--- src/rtl/ysyx_23060184_hazard_ctrl_pkg.sv ---
// Shared encodings for the hazard controller: PC select, forwarding selects,
// memory-access FSM states and performance-counter slots.
package ysyx_23060184_hazard_ctrl_pkg;

    localparam int PC_SRC_LENGTH = 2;
    localparam logic [PC_SRC_LENGTH-1:0] PC_SRC_PCPlus4 = 2'd0;

    localparam logic [1:0] FWDA_MUX_RD1E       = 2'd0;
    localparam logic [1:0] FWDA_MUX_RESULTW    = 2'd1;
    localparam logic [1:0] FWDA_MUX_ALURESULTM = 2'd2;
    localparam logic [1:0] FWDB_MUX_RD1E       = 2'd0;
    localparam logic [1:0] FWDB_MUX_RESULTW    = 2'd1;
    localparam logic [1:0] FWDB_MUX_ALURESULTM = 2'd2;

    typedef enum logic [1:0] {
        MEM_IDLE = 2'd0,
        MEM_REQ  = 2'd1,
        MEM_RESP = 2'd2
    } mem_state_e;

    localparam int CNT_LOAD_USE = 0;
    localparam int CNT_MEM      = 1;
    localparam int CNT_FETCH    = 2;
    localparam int CNT_FLUSH    = 3;
    localparam int CNT_NUM      = 4;

endpackage

--- src/rtl/ysyx_23060184_hazard_ctrl_if.sv ---
// LSU request/response handshake between the hazard controller (master)
// and the load/store unit (slave).
interface ysyx_23060184_hazard_ctrl_if;
    logic lsu_req_valid;
    logic lsu_req_ready;
    logic lsu_resp_valid;

    modport master (
        output lsu_req_valid,
        input  lsu_req_ready,
        input  lsu_resp_valid
    );

    modport slave (
        input  lsu_req_valid,
        output lsu_req_ready,
        output lsu_resp_valid
    );
endinterface

--- src/rtl/ysyx_23060184_sat_counter.sv ---
// Event counter that counts up on en_i and sticks at all-ones.
module ysyx_23060184_sat_counter #(
    parameter int CNT_WIDTH = 32
) (
    input  logic                 clk,
    input  logic                 srst,
    input  logic                 en_i,
    output logic [CNT_WIDTH-1:0] count_o
);

    logic [CNT_WIDTH-1:0] count_q;
    logic [CNT_WIDTH-1:0] count_d;

    always_comb begin
        count_d = count_q;
        if (en_i && (count_q != '1)) begin
            count_d = count_q + CNT_WIDTH'(1);
        end
    end

    always_ff @(posedge clk) begin
        if (srst) begin
            count_q <= '0;
        end else begin
            count_q <= count_d;
        end
    end

    assign count_o = count_q;

endmodule

--- src/rtl/ysyx_23060184_hazard_ctrl.sv ---
// Five-stage pipeline hazard controller: forwarding, load-use interlock,
// branch flush, LSU/IFU wait stalls and saturating event counters.
module ysyx_23060184_hazard_ctrl
    import ysyx_23060184_hazard_ctrl_pkg::*;
#(
    parameter int REG_LENGTH = 5,
    parameter int CNT_WIDTH  = 32,
    parameter int FWD_LENGTH = 2
) (
    input  logic                     clock,
    input  logic                     reset,
    input  logic [REG_LENGTH-1:0]    Rs1D,
    input  logic [REG_LENGTH-1:0]    Rs2D,
    input  logic [REG_LENGTH-1:0]    Rs1E,
    input  logic [REG_LENGTH-1:0]    Rs2E,
    input  logic [REG_LENGTH-1:0]    RdE,
    input  logic [REG_LENGTH-1:0]    RdM,
    input  logic [REG_LENGTH-1:0]    RdW,
    input  logic                     RegWriteE,
    input  logic                     RegWriteM,
    input  logic                     RegWriteW,
    input  logic                     MemReadE,
    input  logic                     MemReadM,
    input  logic                     MemAccessM,
    input  logic [PC_SRC_LENGTH-1:0] PCSrcE,
    input  logic                     ifu_valid,
    ysyx_23060184_hazard_ctrl_if.master lsu,
    output logic                     StallF,
    output logic                     StallD,
    output logic                     StallE,
    output logic                     StallM,
    output logic                     FlushD,
    output logic                     FlushE,
    output logic                     FlushW,
    output logic [FWD_LENGTH-1:0]    ForwardAE,
    output logic [FWD_LENGTH-1:0]    ForwardBE,
    output logic                     Branch,
    output logic [CNT_WIDTH-1:0]     load_use_cnt,
    output logic [CNT_WIDTH-1:0]     mem_stall_cnt,
    output logic [CNT_WIDTH-1:0]     fetch_stall_cnt,
    output logic [CNT_WIDTH-1:0]     flush_cnt
);

    mem_state_e state_q, state_d;
    logic       drop_q, drop_d;
    logic       lu, br, fs, ms;
    logic       req_valid;

    logic [REG_LENGTH-1:0] rs_e    [2];
    logic [FWD_LENGTH-1:0] fwd_sel [2];

    assign rs_e[0] = Rs1E;
    assign rs_e[1] = Rs2E;

    // A load in M is never a forwarding source; the interlock covers it.
    generate
        for (genvar gi = 0; gi < 2; gi++) begin : g_fwd
            localparam logic [1:0] SEL_M = (gi == 0) ? FWDA_MUX_ALURESULTM : FWDB_MUX_ALURESULTM;
            localparam logic [1:0] SEL_W = (gi == 0) ? FWDA_MUX_RESULTW    : FWDB_MUX_RESULTW;
            localparam logic [1:0] SEL_R = (gi == 0) ? FWDA_MUX_RD1E       : FWDB_MUX_RD1E;
            logic hit_m, hit_w;
            assign hit_m = RegWriteM && !MemReadM && (rs_e[gi] != '0) && (rs_e[gi] == RdM);
            assign hit_w = RegWriteW && (rs_e[gi] != '0) && (rs_e[gi] == RdW);
            assign fwd_sel[gi] = hit_m ? FWD_LENGTH'(SEL_M) :
                                 hit_w ? FWD_LENGTH'(SEL_W) : FWD_LENGTH'(SEL_R);
        end
    endgenerate

    assign ForwardAE = fwd_sel[0];
    assign ForwardBE = fwd_sel[1];

    assign lu = MemReadE && RegWriteE && (RdE != '0) && ((RdE == Rs1D) || (RdE == Rs2D));
    assign br = (PCSrcE != PC_SRC_PCPlus4);
    assign fs = !ifu_valid;

    always_ff @(posedge clock) begin
        if (reset) begin
            state_q <= MEM_IDLE;
            drop_q  <= 1'b0;
        end else begin
            state_q <= state_d;
            drop_q  <= drop_d;
        end
    end

    // M is released in the cycle the response arrives, so ms drops with resp.
    always_comb begin
        state_d   = state_q;
        ms        = 1'b0;
        req_valid = 1'b0;
        unique case (state_q)
            MEM_IDLE: begin
                if (MemAccessM) begin
                    req_valid = 1'b1;
                    ms        = !(lsu.lsu_req_ready && lsu.lsu_resp_valid);
                    if (lsu.lsu_req_ready && lsu.lsu_resp_valid) state_d = MEM_IDLE;
                    else if (lsu.lsu_req_ready)                  state_d = MEM_RESP;
                    else                                         state_d = MEM_REQ;
                end
            end
            MEM_REQ: begin
                req_valid = 1'b1;
                ms        = !(lsu.lsu_req_ready && lsu.lsu_resp_valid);
                if (lsu.lsu_req_ready && lsu.lsu_resp_valid) state_d = MEM_IDLE;
                else if (lsu.lsu_req_ready)                  state_d = MEM_RESP;
            end
            MEM_RESP: begin
                ms = !lsu.lsu_resp_valid;
                if (lsu.lsu_resp_valid) state_d = MEM_IDLE;
            end
            default: state_d = MEM_IDLE;
        endcase
    end

    assign lsu.lsu_req_valid = req_valid && !reset;

    // Priority ms > br > lu > fs; a taken branch never stalls F so the redirect lands.
    always_comb begin
        StallF = 1'b0;
        StallD = 1'b0;
        StallE = 1'b0;
        StallM = 1'b0;
        FlushD = 1'b0;
        FlushE = 1'b0;
        FlushW = 1'b0;
        Branch = 1'b0;
        drop_d = drop_q;
        if (reset) begin
            FlushD = 1'b1;
            FlushE = 1'b1;
            FlushW = 1'b1;
            drop_d = 1'b0;
        end else if (ms) begin
            StallF = 1'b1;
            StallD = 1'b1;
            StallE = 1'b1;
            StallM = 1'b1;
            FlushW = 1'b1;
        end else if (br) begin
            Branch = 1'b1;
            FlushD = 1'b1;
            FlushE = 1'b1;
            drop_d = fs;
        end else if (lu) begin
            StallF = 1'b1;
            StallD = 1'b1;
            FlushE = 1'b1;
        end else if (fs) begin
            StallF = 1'b1;
            FlushD = 1'b1;
        end else if (drop_q) begin
            FlushD = 1'b1;
            drop_d = 1'b0;
        end
    end

    logic [CNT_NUM-1:0]   cnt_en;
    logic [CNT_WIDTH-1:0] cnt_val [CNT_NUM];

    assign cnt_en[CNT_LOAD_USE] = lu && !ms && !br;
    assign cnt_en[CNT_MEM]      = ms;
    assign cnt_en[CNT_FETCH]    = fs;
    assign cnt_en[CNT_FLUSH]    = Branch;

    generate
        for (genvar gi = 0; gi < CNT_NUM; gi++) begin : g_cnt
            ysyx_23060184_sat_counter #(
                .CNT_WIDTH (CNT_WIDTH)
            ) u_cnt (
                .clk     (clock),
                .srst    (reset),
                .en_i    (cnt_en[gi]),
                .count_o (cnt_val[gi])
            );
        end
    endgenerate

    assign load_use_cnt    = cnt_val[CNT_LOAD_USE];
    assign mem_stall_cnt   = cnt_val[CNT_MEM];
    assign fetch_stall_cnt = cnt_val[CNT_FETCH];
    assign flush_cnt       = cnt_val[CNT_FLUSH];

endmodule

--- src/flat_wrapper.sv ---
// flat-port wrapper written by rule: the top's interface ports become plain ports
module ysyx_23060184_hazard_ctrl_flat import ysyx_23060184_hazard_ctrl_pkg::*;
#(
    parameter int REG_LENGTH = 5,
    parameter int CNT_WIDTH  = 32,
    parameter int FWD_LENGTH = 2
)
  (clock, reset, Rs1D, Rs2D, Rs1E, Rs2E, RdE, RdM, RdW, RegWriteE, RegWriteM, RegWriteW, MemReadE, MemReadM, MemAccessM, PCSrcE, ifu_valid, StallF, StallD, StallE, StallM, FlushD, FlushE, FlushW, ForwardAE, ForwardBE, Branch, load_use_cnt, mem_stall_cnt, fetch_stall_cnt, flush_cnt, lsu_lsu_req_valid, lsu_lsu_req_ready, lsu_lsu_resp_valid);
  ysyx_23060184_hazard_ctrl_if lsu_i ();
  input  logic clock;
  input  logic reset;
  input  logic [REG_LENGTH-1:0] Rs1D;
  input  logic [REG_LENGTH-1:0] Rs2D;
  input  logic [REG_LENGTH-1:0] Rs1E;
  input  logic [REG_LENGTH-1:0] Rs2E;
  input  logic [REG_LENGTH-1:0] RdE;
  input  logic [REG_LENGTH-1:0] RdM;
  input  logic [REG_LENGTH-1:0] RdW;
  input  logic RegWriteE;
  input  logic RegWriteM;
  input  logic RegWriteW;
  input  logic MemReadE;
  input  logic MemReadM;
  input  logic MemAccessM;
  input  logic [PC_SRC_LENGTH-1:0] PCSrcE;
  input  logic ifu_valid;
  output logic StallF;
  output logic StallD;
  output logic StallE;
  output logic StallM;
  output logic FlushD;
  output logic FlushE;
  output logic FlushW;
  output logic [FWD_LENGTH-1:0] ForwardAE;
  output logic [FWD_LENGTH-1:0] ForwardBE;
  output logic Branch;
  output logic [CNT_WIDTH-1:0] load_use_cnt;
  output logic [CNT_WIDTH-1:0] mem_stall_cnt;
  output logic [CNT_WIDTH-1:0] fetch_stall_cnt;
  output logic [CNT_WIDTH-1:0] flush_cnt;
  output wire logic [$bits(lsu_i.lsu_req_valid)-1:0] lsu_lsu_req_valid;
  input wire logic [$bits(lsu_i.lsu_req_ready)-1:0] lsu_lsu_req_ready;
  input wire logic [$bits(lsu_i.lsu_resp_valid)-1:0] lsu_lsu_resp_valid;
  assign lsu_lsu_req_valid = lsu_i.lsu_req_valid;
  assign lsu_i.lsu_req_ready = lsu_lsu_req_ready;
  assign lsu_i.lsu_resp_valid = lsu_lsu_resp_valid;
  ysyx_23060184_hazard_ctrl #(.REG_LENGTH(REG_LENGTH), .CNT_WIDTH(CNT_WIDTH), .FWD_LENGTH(FWD_LENGTH)) u_core (.clock(clock), .reset(reset), .Rs1D(Rs1D), .Rs2D(Rs2D), .Rs1E(Rs1E), .Rs2E(Rs2E), .RdE(RdE), .RdM(RdM), .RdW(RdW), .RegWriteE(RegWriteE), .RegWriteM(RegWriteM), .RegWriteW(RegWriteW), .MemReadE(MemReadE), .MemReadM(MemReadM), .MemAccessM(MemAccessM), .PCSrcE(PCSrcE), .ifu_valid(ifu_valid), .lsu(lsu_i), .StallF(StallF), .StallD(StallD), .StallE(StallE), .StallM(StallM), .FlushD(FlushD), .FlushE(FlushE), .FlushW(FlushW), .ForwardAE(ForwardAE), .ForwardBE(ForwardBE), .Branch(Branch), .load_use_cnt(load_use_cnt), .mem_stall_cnt(mem_stall_cnt), .fetch_stall_cnt(fetch_stall_cnt), .flush_cnt(flush_cnt));
endmodule
--- config.mk ---
export PLATFORM = ihp-sg13g2
export DESIGN_NAME = ysyx_23060184_hazard_ctrl_flat
export DESIGN_NICKNAME = d
export VERILOG_FILES = /design/src/rtl/ysyx_23060184_hazard_ctrl_pkg.sv /design/src/rtl/ysyx_23060184_hazard_ctrl_if.sv /design/src/rtl/ysyx_23060184_sat_counter.sv /design/src/rtl/ysyx_23060184_hazard_ctrl.sv /design/src/flat_wrapper.sv
export SDC_FILE = /design/constraint.sdc
export NUM_CORES = 1
export LEC_CHECK = 0
export BUFFER_PORTS_ARGS = -buffer_cell sg13g2_buf_2
export CAP_MARGIN = 10
export CORE_MARGIN = 25
export CORE_UTILIZATION = 43
export CTS_BUF_LIST = sg13g2_buf_4 sg13g2_buf_8 sg13g2_buf_16
export CTS_CLUSTER_DIAMETER = 120
export CTS_CLUSTER_SIZE = 7
export DETAILED_ROUTE_END_ITERATION = 8
export MAX_ROUTING_LAYER = Metal4
export PLACE_DENSITY = 0.76
export SLEW_MARGIN = 20
export SYNTH_ARGS = -nofsm -noshare
export SYNTH_HDL_FRONTEND = slang
export SYNTH_SLANG_ARGS = --single-unit
--- constraint.sdc ---
create_clock -name clock -period 1.8 [get_ports clock]
set_input_delay 0 -clock clock [delete_from_list [all_inputs] [get_ports clock]]
set_output_delay 0 -clock clock [all_outputs]
set_load 0.05 [all_outputs]
# == Word-level counts from Yosys, hierarchy flattened ==
# Cells that the tools add are included.
# word_totals
ff_bits,131
in_bits,48
output_inout_bits,141
word_cells,105
# op_classes
add_sub_neg,4
eq_ne,16
muxes,42
bitwise,1
reduce_logical,36
# ops
cell,n
$add 32x1->32 const B,4
$ne 32x32->1 const B,4
$mux 1,31
$eq 5x5->1,6
$logic_and 1x1->1,20
$mux 2,8
$reduce_bool 5->1,3
$logic_not 1->1,7
$ne 2x2->1 const B,3
$pmux 2 s3,1
$reduce_and 3->1,2
$reduce_bool 2->1,2
$ne 3x2->1 const B,1
$pmux 1 s3,1
$eq 2x1->1 const B,1
$eq 2x2->1 const B,1
$logic_not 2->1,1
$pmux 1 s2,1
$logic_or 1x1->1,1
$not 1->1,1

# == Logic depth before layout (Yosys ltp) ==
# Gate-level depths: netlist of the first run.
# logic_depth
ltp_word,8
depth_mapped,9
mapped_depth_nobuf,6

# == Hierarchy ==
# A second synthesis of the first run with hierarchy kept.
# hier_totals
hier_cells,865
area_unflattened_um2,13816.6
# modules_own_cells
mod,instances,cells_each,area_per_inst_um2,seq_area_each_um2
ysyx_23060184_sat_counter,4,193,3169.8,1567.6
ysyx_23060184_hazard_ctrl,1,93,1137.6,147.0

# == Least setup slack after synthesis of the first run ==
# No wires, ideal clock.
# synth_path
path_type,reg2reg
start,register u_core.g_cnt[0].u_cnt.count_q[16]
end,register u_core.g_cnt[0].u_cnt.count_q[30]
setup_ns,0.138
arrival_ns,1.462
required_time_ns,1.662
path_slack_ns,0.200
path_stages_with_launch,10
path_buffers,3
synth_period_minus_slack_ns,1.600
path_cell_list,dfrbpq_1 -> and4_1 -> buf_2 -> nand4_1 -> nand3b_1 -> buf_2 -> nor3_2 -> buf_4 -> nand4_1 -> a221oi_1
# synth_via
elab_chain_len,2
elab_cells_between_ends,3
classes_between,add/sub: 1; eq/ne: 1; reduce/logical: 1
# synth_rtl
element,line_no,rtl
from (decl),ysyx_23060184_sat_counter.sv:11,logic [CNT_WIDTH-1:0] count_q;
from (signal assigned),ysyx_23060184_sat_counter.sv:25,count_q <= count_d;
branches (longest 2 deep; another with $add 32x1->32),-,
# Parallel ways; which one is timed is not known.
# A chain may end at the register's enable or synchronous reset.

# == Worst setup path in the final report of the first run ==
# layout_path
start,register u_core.g_cnt[1].u_cnt.count_q[0]
end,register u_core.g_cnt[1].u_cnt.count_q[22]
# layout_via
elab_chain_len,2
elab_cells_between_ends,3
classes_between,add/sub: 1; eq/ne: 1; reduce/logical: 1
# layout_rtl
element,line_no
from (decl),ysyx_23060184_sat_counter.sv:11
from (signal assigned),ysyx_23060184_sat_counter.sv:25
branches (longest 2 deep; another with $add 32x1->32),-
# Parallel ways; which one is timed is not known.

==> impl_metrics.tcl, run 1 <==
set metrics [dict create \
    r2r_start "u_core.g_cnt[1].u_cnt.count_o[0]$_SDFFE_PP0P_" \
    path_clk_slew_ns 0.03 \
    slew_headroom_pct 84.4 \
    netlist_instances 853 \
    multiInputGateArea_um2 6670 \
    syn-cell-area_um2 13800 \
    yosysTopAreaCellShare_pct 46.6 \
    wl_mm 30.8 \
    seq_area_frac_synth_pct 46.6 \
    grtUsageTotal_pct 10.8 \
    drt-pass1-iter-count 4 \
    power_mw 8.02 \
    drt-metal2-wl_mm 16.9 \
    seq_area_um2 6420 \
    final_cell_mix "194 x buf_2, 131 x dfrbpq_1, 131 x tiehi, 115 x nor2_1, 51 x nand3_1" \
    io_pins 189 \
    worst_ep_arrival_time_ns 1.92 \
    cts_tree "done" \
    cts_max_level 5 \
    r2r_slack_ns 0.12 \
    grt-ovfl-total 0 \
    min_period_ns 1.68 \
    clk_path_buf_depth 3 \
    vias_per_cell 5.58 \
    drv_fanout 1 \
    cts_sinks 131 \
    ys_warn_count 1 \
    grt_pass1_vias 7037 \
    holdWs_ns 0.0858 \
    violations "fanout limit" \
    die_h_um 229 \
    cp-end-kind "flop" \
    min_from "MemReadE" \
    place_congestion 0.709 \
    drive_gt1_share_pct 21.3 \
    synth.distinct_cells 34 \
    ys_dominant_reg_cell "dfrbpq_1" \
    startpoint "u_core.g_cnt[1].u_cnt.count_o[0]$_SDFFE_PP0P_" \
    grt_antenna_before_repair 0 \
    num-nets-final 1261 \
    internal_power_mw 6.72 \
    p_leak_nw 927 \
    core_area_um2 31000 \
    finalCritPeriodShare_pct 93.3 \
    slew_violations 0 \
    hold_class "input pin to flop" \
    crit_type "flop to flop" \
    metal3_length_mm 13.1 \
    diodes 0 \
    synth_area_per_cell_um2 16.2 \
    num_rows 46 \
    final_area_um2 17900 \
    status "complete, but fails checks" \
    area_delta_synth_final_pct 30.1 \
    hold_path_end "u_core.drop_q$_SDFFE_PP0P_" \
    layout_commonest_cell "buf_2" \
    dp_hpwl_mm 24.5 \
    finalSetupViolCount 0 \
    hold_viol 0 \
    synth.area.top_cells "dfrbpq_1 47%, nor2_1 6.1%, xor2_1 5.3%" \
    tns_ns 0 \
    initial_core_util_pct 44.4 \
    finalClockSkew_ns 0.00790 \
    required_ns 2.05 \
    worstSetupStartpointType "flop" \
    r2r_end "u_core.g_cnt[1].u_cnt.count_o[22]$_SDFFE_PP0P_" \
    drc 0 \
    ys_ff_latch 131 \
    dr_wl_metal4_um 736 \
    worstHoldPathCells 6 \
    tap_cells 0 \
    synth_top_area_cell "dfrbpq_1" \
    num-fill-cells 1650 \
    rsz0062_at_grt "false" \
    pwr-share-seq_pct 49.7 \
    maxCapViolations 0 \
    crit_fanout 6 \
    post-cts-setup-buffer-count 0 \
    worst_pin_slew_ns 0.392 \
    power.density_nw_per_um2 448 \
    clk_latency_ns 0.37 \
    grt_pass1_wl_mm 47.6 \
    die_area_um2 52500 \
    cts_buffers 49 \
    pwr-share-comb_pct 4.2 \
    grt_max_degree 17 \
    p_sw_share_pct 16.3 \
    root_buffer "buf_8" \
    p_sw_mw 1.31 \
    r2r_cells 7 \
    num_vias 6771 \
    die_w_um 229 \
    placed_area_um2 16300 \
    numPortBuffers 188 \
    timing.fmax_mhz 596 \
    dr.first_iter.drc_count 410 \
    ir_worst_vdd_v 0.00792 \
    power_frac_clock_pct 46.2 \
    wl_per_cell_um 25.3 \
    ant_nets 0 \
]
worst max-delay path, stage by stage, from the launching register on:
cell and delay [ns]:
dfrbpq_1 0.24, and4_1 0.24, nand3_1 0.21, nor4_2 0.34
buf_1 0.21, nand4_1 0.15, xor2_1 0.12, nor2_1 0.06
power by group through the flow:
stage                     combinational, mW  sequential (mW)  clock [mW]
after global routing                  0.371             3.99        3.91
after detailed placement              0.323             4.02           0
after CTS                             0.332             3.98        3.75
after global placement                0.319             4.01           0
final                                 0.334             3.99        3.71
after floorplan                       0.176             4.04           0
cell type report:
class	instances	share of cell area, %
inverter	29	0.880
clock buffer	49	8.39
multi-input combinational	625	37.2
tie	131	5.30
timing repair buffer	246	12.4
sequential	131	35.8
clock inverter	3	0.0911
how the worst max path moves through the flow:
stage / endpoint / slack, ns / cells past startpoint
5_1_grt: u_core.g_cnt[1].u_cnt.count_o[22]$_SDFFE_PP0P_ / 0.03 / 7
4_1_cts: StallF / 0.1 / 8
3_5_place_dp: u_core.g_cnt[1].u_cnt.count_o[22]$_SDFFE_PP0P_ / 0.16 / 7
2_1_floorplan: u_core.g_cnt[0].u_cnt.count_o[30]$_SDFFE_PP0P_ / 0.20 / 9
6_report: u_core.g_cnt[1].u_cnt.count_o[22]$_SDFFE_PP0P_ / 0.12 / 7
3_3_place_gp: u_core.g_cnt[1].u_cnt.count_o[22]$_SDFFE_PP0P_ / 0.26 / 7
cell families (layout without fill, tap and decap cells):
group | Yosys count | after routing | synth area share [%]
multiplexers | 16 | 16 | 2.11
XOR/XNOR | 98 | 98 | 10.3
buffers and inverters | 96 | 327 | 5.05
AND/OR/NAND/NOR | 436 | 436 | 30.7
flip-flops | 131 | 131 | 46.6
other | 1 | 131 | 0.0526
AO/OA/AOI/OAI | 75 | 75 | 5.26
sequential cells by signal (all words and copies together), names as in the netlist:
register	count
u_core.g_cnt.u_cnt.count_o	128
u_core.drop_q	1
u_core.state_q	2
what timing repair did:
action / in CTS / in global routing
endpoints found under the hold margin: 6 / 0
hold buffers: 6 / 0
resized for setup: 0 / 2
setup endpoints to repair: 0 / 4
Yosys cell counts, types with 29 or more instances:
cell type    n
dfrbpq_1   131
nor2_1     116
buf_1       52
nand3_1     51
xor2_1      50
xnor2_1     48
nand4_1     45
a21oi_1     40
nand2_1     35
nor3_1      34
and4_1      30
inv_1       29
metal layers:
| layer | GRT usage (%) | vias to the layer above | part of all wire (%) |
|---|---|---|---|
| Metal5 | - | - | 0 |
| Metal4 | 0.160 | 0 | 2.4 |
| Metal3 | 12.1 | 116 | 43 |
| Metal2 | 19.8 | 2990 | 55 |
| Metal1 | - | 3665 | - |
through the flow:
step / setup slack [ns] / instances / utilization [%]
floorplan: 0.200 / 983 / -
global placement: 0.257 / 1156 / 52.5
detailed placement: 0.160 / 1156 / 52.5
CTS: 0.0963 / 1214 / 57.7
global route: 0.0263 / 1214 / 57.7
finish: 0.121 / 1214 / 57.7
No activity file was read; power rests on OpenSTA's default activity.
==> run 2, diff against run 1 <==
ABC_AREA = 1   (was default)
==> impl_metrics.tcl, run 2 <==
set metrics [dict create \
    status "complete, but fails checks" \
    violations "fanout limit, setup timing" \
    maxCapViolations 0 \
    r2r_start "u_core.g_cnt[3].u_cnt.count_o[0]$_SDFFE_PP0P_" \
    grt_max_degree 17 \
    finalWorstSetupSlack_ns -0.822 \
    final_area_um2 22200 \
    final_core_util_pct 69.9 \
    worst_ep_arrival_time_ns 2.85 \
    finalClockSkew_ns 0.00694 \
    final_cells 1671 \
    power_mw 8.24 \
    final_cell_mix "313 x buf_1, 205 x buf_2, 131 x tiehi, 120 x inv_1, 116 x dfrbpq_1" \
    ys_dominant_reg_cell "dfrbpq_1" \
    netlist_instances 957 \
    wl_per_cell_um 26.2 \
    area_delta_synth_final_pct 60.5 \
    tap_cells 0 \
    root_buffer "buf_8" \
    numPortBuffers 188 \
    timing.fmax_mhz 381 \
    die_w_um 230 \
    ant_nets 0 \
    vias_per_cell 5.64 \
    layout_commonest_cell "buf_1" \
    worst_pin_slew_ns 0.302 \
    crit_fanout 5 \
    num_rows 47 \
    clk_path_buf_depth 3 \
    cts_max_level 5 \
    io_pins 189 \
    drv_fanout 1 \
    ys_ff_latch 131 \
    crit_type "flop to flop" \
    dr_wl_metal4_mm 4.04 \
    grt_pass1_vias 8960 \
    grt_antenna_before_repair 0 \
    largest_register_ff_count 128 \
    slew_violations 0 \
    num_vias 9420 \
    drt-metal2-wl_mm 23.4 \
    drt-pass1-iter-count 5 \
    synth_area_per_cell_um2 14.5 \
    drive_gt1_share_pct 34.8 \
    num-fill-cells 1411 \
    yosysTopAreaCellShare_pct 46.3 \
    synth_xor_area_share_pct 3.77 \
    grtUsageTotal_pct 13.9 \
    core_area_um2 31800 \
    place_inst 1423 \
    hold_class "input pin to flop" \
    cts_sinks 131 \
    metal3_length_mm 16.4 \
    initial_core_util_pct 43.6 \
    die_h_um 230 \
    startpoint "u_core.g_cnt[3].u_cnt.count_o[0]$_SDFFE_PP0P_" \
    tns_ns -77.18 \
    min_period_ns 2.62 \
    rsz0062_at_grt "true" \
    placed_area_um2 17700 \
    synth_mux_area_share_pct 0 \
    synth.area.top_cells "dfrbpq_1 46%, nor2_1 6.0%, a21oi_1 6.0%" \
    yosys.area_share.simple_pct 31.6 \
    cts_tree "done" \
    drc 0 \
    cts_buffers 49 \
    synth.distinct_cells 32 \
    grt-ovfl-total 0 \
    place_congestion 0.709 \
    wl_mm 43.8 \
    finalSetupViolCount 128 \
    clk_latency_ns 0.37 \
    ir_worst_vdd_v 0.00763 \
    cp-end-kind "flop" \
    seq_area_frac_synth_pct 46.3 \
    hold_viol 0 \
    syn-cell-area_um2 13900 \
    diodes 0 \
    dr.first_iter.drc_count 704 \
    required_ns 2.03 \
    synth_top_area_cell "dfrbpq_1" \
    worstSetupStartpointType "flop" \
    dp_hpwl_mm 26.1 \
    die_area_um2 52700 \
    power.density_nw_per_um2 371 \
    ys_warn_count 1 \
    ys_top_cells_by_count "131 x dfrbpq_1, 119 x inv_1, 115 x nor2_1" \
    slew_headroom_pct 87.9 \
    p_leak_nw 786 \
    num-nets-final 1714 \
    path_clk_slew_ns 0.03 \
    finalCritPeriodShare_pct 146 \
    synth_compound_area_share_pct 9.10 \
    synth_comb_area_leader "simple AND/OR/NAND/NOR gates" \
    min_from "ifu_valid" \
    synth.most_common_cell "dfrbpq_1" \
    grt_pass1_wl_mm 61.3 \
]
## run 2: path summary, 6_finish.rpt
| check | end | slack [ns] | depth (start not counted) |
|---|---|---|---|
| setup reg to reg | u_core.g_cnt[3].u_cnt.count_o[25]$_SDFFE_PP0P_ | -0.82 | 16 |
| setup / recovery | u_core.g_cnt[3].u_cnt.count_o[25]$_SDFFE_PP0P_ | -0.82 | 16 |
| hold reg to reg | u_core.g_cnt[2].u_cnt.count_o[9]$_SDFFE_PP0P_ | 0.31 | 2 |
| hold / removal | u_core.g_cnt[2].u_cnt.count_o[29]$_SDFFE_PP0P_ | 0.06 | 6 |
## run 2: per-stage QoR
step | hold WS (ns) | worst slack, ns
2_1_floorplan | 0.0607 | -0.447
3_3_place_gp | 0.145 | -0.448
3_5_place_dp | 0.147 | -0.523
4_1_cts | 0.00869 | -0.517
5_1_grt | 0.0710 | -0.970
6_report | 0.0583 | -0.822
## run 2: critical path, stage by stage, from the launching register on
cell      delay, ns
dfrbpq_2       0.20
nand3_1        0.16
nor3_2         0.13
nand4_1        0.16
nor3_2         0.13
nand4_1        0.19
nor3_2         0.14
nand4_1        0.19
nor3_2         0.12
nand4_1        0.23
nor3_2         0.15
nand4_1        0.18
buf_4          0.16
nand2_2        0.09
buf_8          0.10
nand2_2        0.06
a21oi_2        0.08
## run 2: cell families after synthesis
kind of cell,after synthesis
xor+xnor,36
flops,131
other cells,1
buf+inv,162
compound gates,135
simple gates,492
## run 2: layer usage
metal   global-route usage, %  up-vias  share of wire, %
Metal2                   27.0     4309                53
Metal3                   13.5      567                37
Metal5                      -        -                 0
Metal4                   1.22        0               9.2
Metal1                      -     4544                 -
## run 2: area by class of cell
cell class	count	area [um^2]	share of cell area (%)
Clock inverter	7	38.1	0.171
Sequential cell	131	6440	29.0
Tie cell	131	951	4.28
Multi-Input combinational cell	663	7160	32.2
Timing Repair Buffer	569	5460	24.5
Inverter	121	680	3.06
Clock buffer	49	1500	6.76
## run 2: power breakdown
group	switching, mW	internal [mW]	total [mW]
logic	0.292	0.177	0.470
clock network	1.15	2.64	3.80
registers	0.00671	3.97	3.97
total	1.45	6.79	8.24
## run 2: timing repair
item,CTS,global route
endpoints found under the setup margin,129,131
setup buffers,179,51
resized for setup,129,134
pin swaps,46,80
hold buffers,7,0
endpoints found under the hold margin,9,0
